===== src/rtl/ring_meas_pkg.sv =====
// Shared types and constants for the ring-oscillator measurement scheduler.
// Holds the FSM state encoding, window/retry constants and the grey-to-binary helper.
package ring_meas_pkg;

    typedef enum logic [2:0] {
        ST_IDLE    = 3'd0,
        ST_CLEAR   = 3'd1,
        ST_GATE    = 3'd2,
        ST_SETTLE  = 3'd3,
        ST_SAMPLE  = 3'd4,
        ST_PRESENT = 3'd5
    } state_e;

    localparam int unsigned WIN_BASE  = 16;
    localparam int unsigned RETRY_MAX = 3;
    // Wide enough for the longest window, 16 << 15 cycles.
    localparam int unsigned CNT_W     = 20;

    // Each binary bit is the XOR of the grey bit at that position and all bits above it.
    function automatic logic [31:0] grey2bin(input logic [31:0] g);
        logic [31:0] b;
        b = '0;
        for (int unsigned i = 0; i < 32; i++) begin
            b[i] = ^(g >> i);
        end
        return b;
    endfunction

endpackage


===== src/rtl/ring_meas_sync.sv =====
// Parameterised-width two-flop synchroniser for the asynchronous ring grey count.
// Reset clears both stages to zero.
module ring_meas_sync #(
    parameter int unsigned pW = 15
) (
    input  logic          clk_i,
    input  logic          rst_i,
    input  logic [pW-1:0] d_i,
    output logic [pW-1:0] q_o
);

    logic [pW-1:0] meta_q;
    logic [pW-1:0] sync_q;

    always_ff @(posedge clk_i or posedge rst_i) begin
        if (rst_i) begin
            meta_q <= '0;
            sync_q <= '0;
        end else begin
            meta_q <= d_i;
            sync_q <= meta_q;
        end
    end

    assign q_o = sync_q;

endmodule


===== src/rtl/ring_meas_sched.sv =====
// Round-robin ring-oscillator measurement scheduler: clear, gate, settle, sample, present.
// Optional macro RING_MEAS_STABLE_EN enables the sample-stability retry and o_err reporting.
module ring_meas_sched #(
    parameter int unsigned pCHAN   = 5,
    parameter int unsigned pWIDTH  = 15,
    parameter int unsigned pSETTLE = 4
) (
    input  logic                       i_clk,
    input  logic                       i_rst,
    input  logic                       i_start,
    input  logic [pCHAN-1:0]           i_mask,
    input  logic [3:0]                 i_win,
    input  logic [pWIDTH-1:0]          i_grey,
    input  logic                       i_rdy,
    output logic [$clog2(pCHAN)-1:0]   o_sel,
    output logic [pCHAN-1:0]           o_clr,
    output logic [pCHAN-1:0]           o_gate,
    output logic [pWIDTH-1:0]          o_data,
    output logic [$clog2(pCHAN)-1:0]   o_ch,
    output logic                       o_vld,
    output logic                       o_err,
    output logic                       o_busy
);

    import ring_meas_pkg::*;

    localparam int unsigned SELW = $clog2(pCHAN);
    localparam logic [pCHAN-1:0] ONE_HOT0 = pCHAN'(1);

    state_e            state_q, state_d;
    logic [SELW-1:0]   ptr_q, ptr_d;
    logic [SELW-1:0]   sel_q, sel_d;
    logic [SELW-1:0]   ch_q, ch_d;
    logic [SELW-1:0]   ch_wrap;
    logic [SELW-1:0]   pick, idx;
    logic              pick_ok;
    logic [3:0]        win_q, win_d;
    logic [CNT_W-1:0]  cnt_q, cnt_d;
    logic [pWIDTH-1:0] data_q, data_d;
    logic [pWIDTH-1:0] grey_s;
`ifdef RING_MEAS_STABLE_EN
    logic [pWIDTH-1:0] grey_prev_q;
    logic [1:0]        retry_q, retry_d;
    logic              err_q, err_d;
`endif

    ring_meas_sync #(.pW(pWIDTH)) u_sync (
        .clk_i (i_clk),
        .rst_i (i_rst),
        .d_i   (i_grey),
        .q_o   (grey_s)
    );

    // Pointer advances on the transfer cycle so the same-cycle pick already sees it.
    assign ch_wrap = (ch_q == SELW'(pCHAN - 1)) ? '0 : ch_q + SELW'(1);

    always_comb begin
        ptr_d = ptr_q;
        if (state_q == ST_PRESENT && i_rdy) begin
            ptr_d = ch_wrap;
        end
    end

    always_comb begin
        pick    = '0;
        pick_ok = 1'b0;
        idx     = '0;
        for (int unsigned i = 0; i < pCHAN; i++) begin
            idx = SELW'((32'(ptr_d) + i) % pCHAN);
            if (!pick_ok && i_mask[idx]) begin
                pick    = idx;
                pick_ok = 1'b1;
            end
        end
    end

    always_comb begin
        state_d = state_q;
        sel_d   = sel_q;
        win_d   = win_q;
        cnt_d   = cnt_q;
        data_d  = data_q;
        ch_d    = ch_q;
`ifdef RING_MEAS_STABLE_EN
        retry_d = retry_q;
        err_d   = err_q;
`endif
        case (state_q)
            ST_IDLE: begin
                if (i_start && pick_ok) begin
                    state_d = ST_CLEAR;
                    sel_d   = pick;
                    win_d   = i_win;
                    cnt_d   = CNT_W'(pSETTLE - 1);
                end
            end
            ST_CLEAR: begin
                if (cnt_q == '0) begin
                    state_d = ST_GATE;
                    cnt_d   = (CNT_W'(WIN_BASE) << win_q) - CNT_W'(1);
                end else begin
                    cnt_d = cnt_q - CNT_W'(1);
                end
            end
            ST_GATE: begin
                if (cnt_q == '0) begin
                    state_d = ST_SETTLE;
                    cnt_d   = CNT_W'(pSETTLE - 1);
                end else begin
                    cnt_d = cnt_q - CNT_W'(1);
                end
            end
            ST_SETTLE: begin
                if (cnt_q == '0) begin
                    state_d = ST_SAMPLE;
`ifdef RING_MEAS_STABLE_EN
                    retry_d = '0;
`endif
                end else begin
                    cnt_d = cnt_q - CNT_W'(1);
                end
            end
            ST_SAMPLE: begin
                data_d = pWIDTH'(grey2bin(32'(grey_s)));
                ch_d   = sel_q;
`ifdef RING_MEAS_STABLE_EN
                if (grey_s == grey_prev_q) begin
                    err_d   = 1'b0;
                    state_d = ST_PRESENT;
                end else if (retry_q == 2'(RETRY_MAX - 1)) begin
                    err_d   = 1'b1;
                    state_d = ST_PRESENT;
                end else begin
                    retry_d = retry_q + 2'd1;
                end
`else
                state_d = ST_PRESENT;
`endif
            end
            ST_PRESENT: begin
                if (i_rdy) begin
                    state_d = ST_IDLE;
                    if (i_start && pick_ok) begin
                        state_d = ST_CLEAR;
                        sel_d   = pick;
                        win_d   = i_win;
                        cnt_d   = CNT_W'(pSETTLE - 1);
                    end
                end
            end
            default: state_d = ST_IDLE;
        endcase
    end

    always_ff @(posedge i_clk or posedge i_rst) begin
        if (i_rst) begin
            state_q <= ST_IDLE;
            ptr_q   <= '0;
            sel_q   <= '0;
            win_q   <= '0;
            cnt_q   <= '0;
            data_q  <= '0;
            ch_q    <= '0;
        end else begin
            state_q <= state_d;
            ptr_q   <= ptr_d;
            sel_q   <= sel_d;
            win_q   <= win_d;
            cnt_q   <= cnt_d;
            data_q  <= data_d;
            ch_q    <= ch_d;
        end
    end

`ifdef RING_MEAS_STABLE_EN
    always_ff @(posedge i_clk or posedge i_rst) begin
        if (i_rst) begin
            grey_prev_q <= '0;
            retry_q     <= '0;
            err_q       <= 1'b0;
        end else begin
            grey_prev_q <= grey_s;
            retry_q     <= retry_d;
            err_q       <= err_d;
        end
    end
    assign o_err = err_q;
`else
    assign o_err = 1'b0;
`endif

    assign o_sel  = sel_q;
    assign o_clr  = (state_q == ST_CLEAR) ? (ONE_HOT0 << sel_q) : '0;
    assign o_gate = (state_q == ST_GATE)  ? (ONE_HOT0 << sel_q) : '0;
    assign o_data = data_q;
    assign o_ch   = ch_q;
    assign o_vld  = (state_q == ST_PRESENT);
    assign o_busy = (state_q != ST_IDLE);

endmodule


===== config.mk =====
export PLATFORM = asap7
export DESIGN_NAME = ring_meas_sched
export DESIGN_NICKNAME = d
export VERILOG_FILES = /design/src/rtl/ring_meas_pkg.sv /design/src/rtl/ring_meas_sync.sv /design/src/rtl/ring_meas_sched.sv
export SDC_FILE = /design/constraint.sdc
export NUM_CORES = 1
export LEC_CHECK = 0
export ABC_AREA = 1
export BUFFER_PORTS_ARGS = -buffer_cell BUFx2_ASAP7_75t_R
export CORE_MARGIN = 1
export CORE_UTILIZATION = 28
export CORNER = BC
export DETAILED_ROUTE_END_ITERATION = 12
export PLACE_DENSITY = 0.51
export SLEW_MARGIN = 20
export SYNTH_ARGS = -nofsm -noshare
export SYNTH_HDL_FRONTEND = slang
export SYNTH_SLANG_ARGS = --single-unit
export TNS_END_PERCENT = 50

===== constraint.sdc =====
# times in ps, capacitances in fF
create_clock -name i_clk -period 539 [get_ports i_clk]
set_input_delay 80.85 -clock i_clk [delete_from_list [all_inputs] [get_ports i_clk]]
set_output_delay 80.85 -clock i_clk [all_outputs]
set_load 10 [all_outputs]

==> impl_metrics.env, run 1 <==
export IMPL_cts_sinks=81
export IMPL_max_freq_ghz=2.253
export IMPL_path_cells="INVx4, NAND3x2, NOR2x2, AOI21x1, NAND2x1, INVx2, AOI211x1, NOR2x2, INVx2, NAND2x1, AOI21x1, AOI21x1, INVx1, OAI21x1, AOI21x1, BUFx6f, NAND2x2, NAND2x2"
export IMPL_gp_congestion=0.5207
export IMPL_yosysTopAreaCell="DFFASRHQNx1"
export IMPL_cts_buffers=9
export IMPL_port_buffers=60
export IMPL_crit_type="reg -> reg"
export IMPL_grt_pass1_wl_um=2344
export IMPL_wl_m4_um=88
export IMPL_grt_max_degree=48
export IMPL_vias=4934
export IMPL_cts_hold_buf=0
export IMPL_rsz0062_at_grt="false"
export IMPL_m2Wirelength_um=605
export IMPL_dp_hpwl_um=1098
export IMPL_vias_per_cell=5.937
export IMPL_cts_root_buf="BUFx4"
export IMPL_yosys_area_share_xor_xnor_pct=7.863
export IMPL_place_inst=815
export IMPL_cp_max_fo=11
export IMPL_holdPathStages=1
export IMPL_cts_resized_gates=0
export IMPL_power_density_nw_per_um2=18380
export IMPL_layout_drive_gt1_share_pct=23.70
export IMPL_clock_latency_ps=49
export IMPL_yosys_top_cells_area="DFFASRHQNx1, OAI21x1, NAND2x1"
export IMPL_gr_total_overflow=0
export IMPL_max_slew_worst_pin_slew_ps=176.3
export IMPL_clk_pin_slew_worst_paths_ps=23
export IMPL_crit_path_frequent_cell="AOI21x1"
export IMPL_drc=0
export IMPL_stdcell_count=831
export IMPL_synth_top_cell_area_share_pct=39.62
export IMPL_yosys_area_share_simple_pct=26.49
export IMPL_start_util_pct=28.39
export IMPL_syn_area_per_cell_um2=0.1365
export IMPL_end_kind="register"
export IMPL_die_area_um2=347.3
export IMPL_cts_tree="done"
export IMPL_cts_buffer_depth=2
export IMPL_first_global_vias=4670
export IMPL_drtIter0Drc=110
export IMPL_hold_end="u_sync.meta_q[8]"
export IMPL_dr_pass1_iters=3
export IMPL_dr_wl_m3_um=705
export IMPL_period_minus_slack_ps=443.8
export IMPL_yosys_warnings=1
export IMPL_track_usage_pct=5.316
export IMPL_reg2reg_slack_ps=95
export IMPL_r2r_end="cnt_q[8]"
export IMPL_wl_um=1442
export IMPL_fin_crit_sh_pct=82.33
export IMPL_n_antenna_cell=0
export IMPL_cpMaxStageDelayCell="DFFASRHQNx1"
export IMPL_p_leak_nw=44.88
export IMPL_async_flop_share_pct=100.0
export IMPL_fp_row_count=61
export IMPL_synth_fa_ha_area_share_pct=0
export IMPL_synth_cells=568
export IMPL_syn_area_um2=77.51
export IMPL_status="completed"
export IMPL_slew_violations=0
export IMPL_hp_start="i_grey[8]"
export IMPL_htreeDepth=3
export IMPL_rr_worst_depth=18
export IMPL_synth_compound_area_share_pct=17.89
export IMPL_hold_class="in -> reg"
export IMPL_yosysSeqAreaShare_pct=39.62
export IMPL_finClkSkew_ps=3.390
export IMPL_ys_seq_elements=81
export IMPL_synthTopCellsByCount="INVx1, DFFASRHQNx1, NAND2x1"
export IMPL_max_stage_delay_ps=73
export IMPL_fin_setup_tns_ps=0
export IMPL_cts_setup_buffers=0
export IMPL_maxCapViolCount=0
export IMPL_arrival_ps=480
export IMPL_final_nets=732
export IMPL_setup_viol=0
export IMPL_drt_wirelength_per_cell_um=1.735
export IMPL_slew_headroom_pct=44.89
export IMPL_synth_ff_type="DFFASRHQNx1"
export IMPL_finalHoldViolations=0
export IMPL_syn_to_final_growth_pct=15.86
export IMPL_die_h_um=18.64
export IMPL_synth_comb_area_leader="simple AND/OR/NAND/NOR gates"
export IMPL_cp_start_kind="register"
export IMPL_critPathRequiredTime_ps=575
export IMPL_core_area_um2=273.0
export IMPL_io_pins=62
export IMPL_yosysMostFrequentCell="INVx1"
export IMPL_die_w_um=18.64
export IMPL_ant_nets=0
export IMPL_peakVddDrop_mv=4.924
export IMPL_yosys_cell_types_count=34
export IMPL_r2r_start="state_q[0]"
-- layer usage --
layer	share of wire [%]	global-route usage, %
M5	3.0	1.508
M4	6.1	1.642
M3	49	10.42
M7	0	0
M2	42	12.51
M6	0	0
-- sequential cells by signal (all words and copies together) (netlist names) --
signal	flops
cnt_q	20
o_ch	3
o_data	15
o_sel	3
ptr_q	3
state_q	3
u_sync.meta_q	15
u_sync.q_o	15
win_q	4
-- critical path: cells and delay by family (launching register included) --
kind / cells / cell delay (ps)
compound gates: 6 / 149
simple gates: 7 / 105
buf+inv: 5 / 93
flops: 1 / 73
-- how the worst max path moves through the flow --
stage                    start   endpoint  slack [ps]  cells after the start
floorplan                i_rdy  cnt_q[10]         125                     17
global placement         i_rdy   cnt_q[9]          81                     16
detailed placement       i_rdy   cnt_q[7]          78                     17
CTS                 state_q[0]   cnt_q[7]          95                     18
global route        state_q[0]   cnt_q[7]          74                     18
finish              state_q[0]   cnt_q[8]          95                     18
-- cell usage in the layout (no fill, tap or decap), drive strengths merged, types with 26 or more instances in the layout --
| cell | count |
|---|---|
| INV | 106 |
| NAND2 | 89 |
| DFFASRHQN | 81 |
| TIEHI | 81 |
| BUF | 73 |
| OAI21 | 60 |
| NOR2 | 53 |
| XOR2 | 31 |
| AO21 | 29 |
| AOI21 | 26 |
-- layout make-up --
class / count / area, um2
clock inverter: 7 / 1.152
timing repair buffer: 64 / 4.841
multi-input combinational: 365 / 40.49
inverter: 101 / 4.549
clock buffer: 9 / 0.9185
tap: 122 / 3.558
tie: 82 / 3.587
sequential: 81 / 30.71
fill: 1305 / 183.2
-- per-stage QoR --
step	total power [mW]	hold WS (ps)	utilization, %	cell area [um2]	setup WS [ps]
2_1_floorplan	1.402	30.83	-	81.01	124.5
3_3_place_gp	1.515	30.92	32.08	87.58	81.36
3_5_place_dp	1.516	31.05	32.13	87.73	78.30
4_1_cts	1.665	25.19	32.89	89.80	94.88
5_1_grt	1.724	23.00	32.89	89.80	73.79
6_report	1.650	27.25	32.89	89.80	95.23
-- power breakdown --
part           switching [mW]  internal (mW)  total (mW)
combinational           0.754          0.388        1.14
clock                  0.0962         0.0514       0.148
sequential             0.0737          0.287       0.361
total                   0.924          0.726        1.65
-- kinds of logic (layout without fill, tap and decap cells) --
family | after synthesis | count (layout)
compound gates | 124 | 124
other cells | 2 | 82
simple gates | 203 | 203
flops | 81 | 81
xor+xnor | 38 | 38
buf+inv | 120 | 181
Note: power is estimated with default switching activity, not from simulation.
==> run 2: changes to the inputs <==
- clock period: 539 -> 410 ps (I/O delays scaled with it)
==> impl_metrics.env, run 2 (same netlist as run 1, synthesis figures left out) <==
export IMPL_die_area_um2=347.3
export IMPL_drtIter0Drc=104
export IMPL_power_density_nw_per_um2=24150
export IMPL_reg2reg_slack_ps=18
export IMPL_cp_num_buf_inv=3
export IMPL_dp_hpwl_um=1096
export IMPL_arrival_ps=427
export IMPL_cp_start_kind="register"
export IMPL_totalPowerFinal_mw=2.182
export IMPL_rsz0062_at_grt="false"
export IMPL_post_place_ws_ps=9.460
export IMPL_slew_violations=0
export IMPL_core_area_um2=273.0
export IMPL_cts_sinks=81
export IMPL_io_pins=62
export IMPL_p_leak_nw=45.91
export IMPL_holdPathStages=1
export IMPL_max_stage_delay_ps=60
export IMPL_cp_endpoint="cnt_q[1]"
export IMPL_max_slew_worst_pin_slew_ps=208.2
export IMPL_final_nets=744
export IMPL_grt_max_degree=58
export IMPL_cts_buffers=9
export IMPL_ant_nets=0
export IMPL_hold_class="in -> reg"
export IMPL_clock_latency_ps=50
export IMPL_drt_wirelength_per_cell_um=1.680
export IMPL_vias_per_cell=5.853
export IMPL_dr_wl_m3_um=676
export IMPL_fin_setup_tns_ps=0
export IMPL_setup_viol=0
export IMPL_cp_max_fo=9
export IMPL_htreeDepth=3
export IMPL_maxCapViolCount=0
export IMPL_fp_row_count=61
export IMPL_cts_root_buf="BUFx4"
export IMPL_final_common_cell="INVx1"
export IMPL_final_cell_mix="INVx1, DFFASRHQNx1, TIEHIx1"
export IMPL_layout_drive_gt1_share_pct=24.97
export IMPL_start_util_pct=28.39
export IMPL_path_cells="INVx3, NOR3x2, NAND2x1, NOR2x1, NOR2x1, XOR2x2, NAND3x1, AOI21x1, OAI21x1, NAND2x2, NOR2x2, NAND3x1, OAI21x1, AOI21x1, BUFx3, INVx1, AOI21x1"
export IMPL_crit_type="reg -> reg"
export IMPL_gr_total_overflow=0
export IMPL_drc=0
export IMPL_crit_family="simple AND/OR/NAND/NOR gates"
export IMPL_clk_pin_slew_worst_paths_ps=21
export IMPL_n_antenna_cell=0
export IMPL_critPathRequiredTime_ps=445
export IMPL_critical_path_depth=17
export IMPL_period_minus_slack_ps=391.6
export IMPL_first_global_vias=4744
export IMPL_r2r_start="state_q[1]"
export IMPL_slew_headroom_pct=34.94
export IMPL_max_freq_ghz=2.553
export IMPL_finClkSkew_ps=3.665
export IMPL_fin_crit_sh_pct=95.52
export IMPL_port_buffers=60
export IMPL_wl_um=1416
export IMPL_cts_buffer_depth=2
export IMPL_m2Wirelength_um=609
export IMPL_dr_pass1_iters=2
export IMPL_largest_register_ff_count=20
export IMPL_regMostFlops="cnt_q"
export IMPL_startpoint="state_q[1]"
export IMPL_end_kind="register"
export IMPL_cpMaxStageDelayCell="DFFASRHQNx1"
export IMPL_crit_path_frequent_cell="AOI21x1"
export IMPL_gp_congestion=0.5205
export IMPL_r2r_end="cnt_q[1]"
export IMPL_rr_worst_depth=17
export IMPL_cts_resized_gates=0
export IMPL_finalHoldViolations=0
export IMPL_fillers=1351
export IMPL_die_h_um=18.64
export IMPL_grt_pass1_wl_um=2363
export IMPL_worst_slack_ps=18.36
export IMPL_vias=4934
export IMPL_peakVddDrop_mv=5.239
export IMPL_die_w_um=18.64
export IMPL_status="completed"
export IMPL_track_usage_pct=5.333
export IMPL_cts_tree="done"
export IMPL_wl_m4_um=78
export IMPL_hold_slack_ps=8.026
export IMPL_syn_to_final_growth_pct=16.57
==> run 2: worst min-delay path by stage <==
| stage | from | end | slack [ps] |
|---|---|---|---|
| after detailed placement | u_sync.meta_q[7] | u_sync.q_o[7] | 31 |
| after global placement | u_sync.meta_q[11] | u_sync.q_o[11] | 31 |
| after global routing | i_grey[10] | u_sync.meta_q[10] | 3 |
| after floorplan | u_sync.meta_q[0] | u_sync.q_o[0] | 31 |
| after CTS | i_grey[10] | u_sync.meta_q[10] | 6 |
| final | i_grey[11] | u_sync.meta_q[11] | 8 |
==> run 2: layout make-up <==
cell class	instances	area [um2]	area share (%)
Multi-Input combinational cell	365	40.49	44.81
Sequential cell	81	30.71	33.98
Timing Repair Buffer	76	5.832	6.455
Inverter	101	4.549	5.035
Tie cell	82	3.587	3.970
Tap cell	122	3.558	3.937
Clock buffer	11	1.166	1.291
Clock inverter	5	0.4666	0.5164
==> run 2: metal layers <==
metal / GRT usage [%] / share of wire, % / up-vias
M5: 1.968 / 3.6 / 0
M6: 0 / 0 / 0
M1: - / - / 1990
M7: 0 / 0 / -
M2: 12.58 / 43 / 2744
M4: 1.495 / 5.5 / 50
M3: 10.20 / 48 / 150
==> run 2: worst reg2reg max path, stage by stage (launching register included) <==
cell         delay (ps)
DFFASRHQNx1          60
INVx3                20
NOR3x2               18
NAND2x1              17
NOR2x1               11
NOR2x1               21
XOR2x2               48
NAND3x1              12
AOI21x1              14
OAI21x1              16
NAND2x2              19
NOR2x2               17
NAND3x1              14
OAI21x1              20
AOI21x1              16
BUFx3                29
INVx1                17
AOI21x1              11
==> run 2: per-stage QoR <==
| step | instances | util (%) | instance area (um2) |
|---|---|---|---|
| 2_1_floorplan | 648 | - | 81.01 |
| 3_3_place_gp | 822 | 32.31 | 88.22 |
| 3_5_place_dp | 822 | 32.31 | 88.22 |
| 4_1_cts | 838 | 32.91 | 89.86 |
| 5_1_grt | 843 | 33.09 | 90.35 |
| 6_report | 843 | 33.09 | 90.35 |
==> run 2: power breakdown <==
group / internal [mW] / switching, mW
registers: 0.379 / 0.0872
clock network: 0.0752 / 0.112
logic: 0.527 / 1.00
==> run 2: timing repair <==
| action | in CTS | in global routing |
|---|---|---|
| hold buffers | 0 | 0 |
| setup buffers | 0 | 5 |
| setup endpoints to repair | 0 | 26 |
==> run 3: changes to the inputs <==
- clock period: 410 -> 430 ps (I/O delays scaled with it)
==> impl_metrics.env, run 3 (same netlist as run 1, synthesis figures left out) <==
export IMPL_status="completed"
export IMPL_swShare_pct=55.54
export IMPL_max_freq_ghz=2.476
export IMPL_hold_class="in -> reg"
export IMPL_fin_crit_sh_pct=93.92
export IMPL_regMostFlops="cnt_q"
export IMPL_period_minus_slack_ps=403.8
export IMPL_dp_hpwl_um=1103
export IMPL_multi_input_area_um2=40.49
export IMPL_cp_start_kind="register"
export IMPL_n_antenna_cell=0
export IMPL_largest_register_ff_count=20
export IMPL_gr_total_overflow=0
export IMPL_cts_setup_buffers=0
export IMPL_core_area_um2=273.0
export IMPL_final_seq_area_um2=30.71
export IMPL_fin_util_pct=33.02
export IMPL_cts_buffers=9
export IMPL_cts_hold_buf=0
export IMPL_power_density_nw_per_um2=23040
export IMPL_top_layer_used="M5"
export IMPL_intPower_mw=0.9233
export IMPL_start_util_pct=28.39
export IMPL_seqPwrFrac_pct=21.7
export IMPL_die_w_um=18.64
export IMPL_critPathRequiredTime_ps=465
export IMPL_max_slew_worst_pin_slew_ps=143.9
export IMPL_die_h_um=18.64
export IMPL_fp_row_count=61
export IMPL_finalHoldViolations=0
export IMPL_power_share_clock_pct=8.6
export IMPL_slew_headroom_pct=55.02
export IMPL_io_pins=62
export IMPL_final_cell_mix="INVx1, DFFASRHQNx1, TIEHIx1"
export IMPL_dr_wl_m3_um=715
export IMPL_wl_um=1433
export IMPL_maxCapViolCount=0
export IMPL_m2Wirelength_um=595
export IMPL_final_common_cell="INVx1"
export IMPL_clk_pin_slew_worst_paths_ps=22
export IMPL_rsz0062_at_grt="false"
export IMPL_track_usage_pct=5.259
export IMPL_setup_viol=0
export IMPL_cts_resized_gates=0
export IMPL_drt_wirelength_per_cell_um=1.716
export IMPL_ant_nets=0
export IMPL_arrival_ps=439
export IMPL_first_global_vias=4662
export IMPL_drc=0
export IMPL_p_leak_nw=45.18
export IMPL_dpl_cell_area_um2=88.14
export IMPL_crit_type="reg -> reg"
export IMPL_final_nets=736
export IMPL_cts_buffer_depth=2
export IMPL_vias=4942
export IMPL_cts_root_buf="BUFx4"
export IMPL_clock_latency_ps=50
export IMPL_dr_pass1_iters=4
export IMPL_cts_tree="done"
export IMPL_die_area_um2=347.3
export IMPL_htreeDepth=3
export IMPL_wl_m4_um=76
export IMPL_port_buffers=60
export IMPL_cts_sinks=81
export IMPL_power_net_switching_mw=1.153
export IMPL_postLayoutCellArea_um2=90.15
export IMPL_cp_max_fo=19
export IMPL_fin_setup_tns_ps=0
export IMPL_syn_to_final_growth_pct=16.31
export IMPL_slew_violations=0
export IMPL_vias_per_cell=5.919
export IMPL_finClkSkew_ps=4.051
export IMPL_gp_congestion=0.5198
export IMPL_end_kind="register"
export IMPL_peakVddDrop_mv=5.413
export IMPL_comb_power_share_pct=69.7
export IMPL_drtIter0Drc=97
export IMPL_fillers=1339
export IMPL_grt_pass1_wl_um=2317
export IMPL_layout_drive_gt1_share_pct=24.12
export IMPL_grt_max_degree=48
[run 3: worst max-delay path: stages (launching register included)]
cell         delay [ps]
DFFASRHQNx1          67
INVx3                22
NOR3x2               17
AOI21x1              14
AOI21x1              26
NAND2x1              28
INVx2                16
AOI211x1             28
NOR2x2               24
INVx2                11
NAND2x1               8
AOI21x1               9
AOI21x1              11
INVx1                14
OAI21x1              19
AOI21x1              14
BUFx6f               26
INVx1                17
AOI21x1              11
[run 3: power by group through the flow]
stage | clock [mW] | sequential, mW | combinational (mW)
floorplan | 0 | 0.428 | 1.33
global route | 0.193 | 0.457 | 1.52
finish | 0.178 | 0.451 | 1.45
CTS | 0.184 | 0.452 | 1.46
detailed placement | 0 | 0.458 | 1.46
global placement | 0 | 0.458 | 1.46
[run 3: final timing paths]
path,slack (ps),depth (start not counted),from,endpoint
setup / recovery,26,18,state_q[1],cnt_q[0]
hold / removal,11,1,i_grey[11],u_sync.meta_q[11]
setup reg to reg,26,18,state_q[1],cnt_q[0]
hold reg to reg,29,1,u_sync.meta_q[9],u_sync.q_o[9]
max in group asynchronous,316,3,i_rst,o_data[10]
min in group asynchronous,36,2,i_rst,u_sync.meta_q[0]
[run 3: cell type report]
class	instances	area share, %
clock inverter	6	1.132
timing repair buffer	68	5.822
multi-input combinational	365	44.91
inverter	101	5.046
tie	82	3.979
sequential	81	34.06
tap	122	3.946
clock buffer	10	1.100
[run 3: routing by layer]
metal	global-route usage [%]	up-vias
M1	-	1974
M4	1.518	41
M5	1.803	0
M3	10.64	126
M6	0	0
M2	11.79	2801
M7	0	-
[run 3: metrics by stage]
| step | hold slack (ps) | setup slack, ps | power, mW | instances |
|---|---|---|---|---|
| 2_1_floorplan | 30.83 | 27.61 | 1.758 | 648 |
| 3_3_place_gp | 30.96 | 11.68 | 1.918 | 819 |
| 3_5_place_dp | 31.09 | 10.80 | 1.916 | 819 |
| 4_1_cts | 7.187 | 20.14 | 2.096 | 835 |
| 5_1_grt | 6.404 | 6.019 | 2.169 | 835 |
| 6_report | 10.84 | 26.15 | 2.077 | 835 |
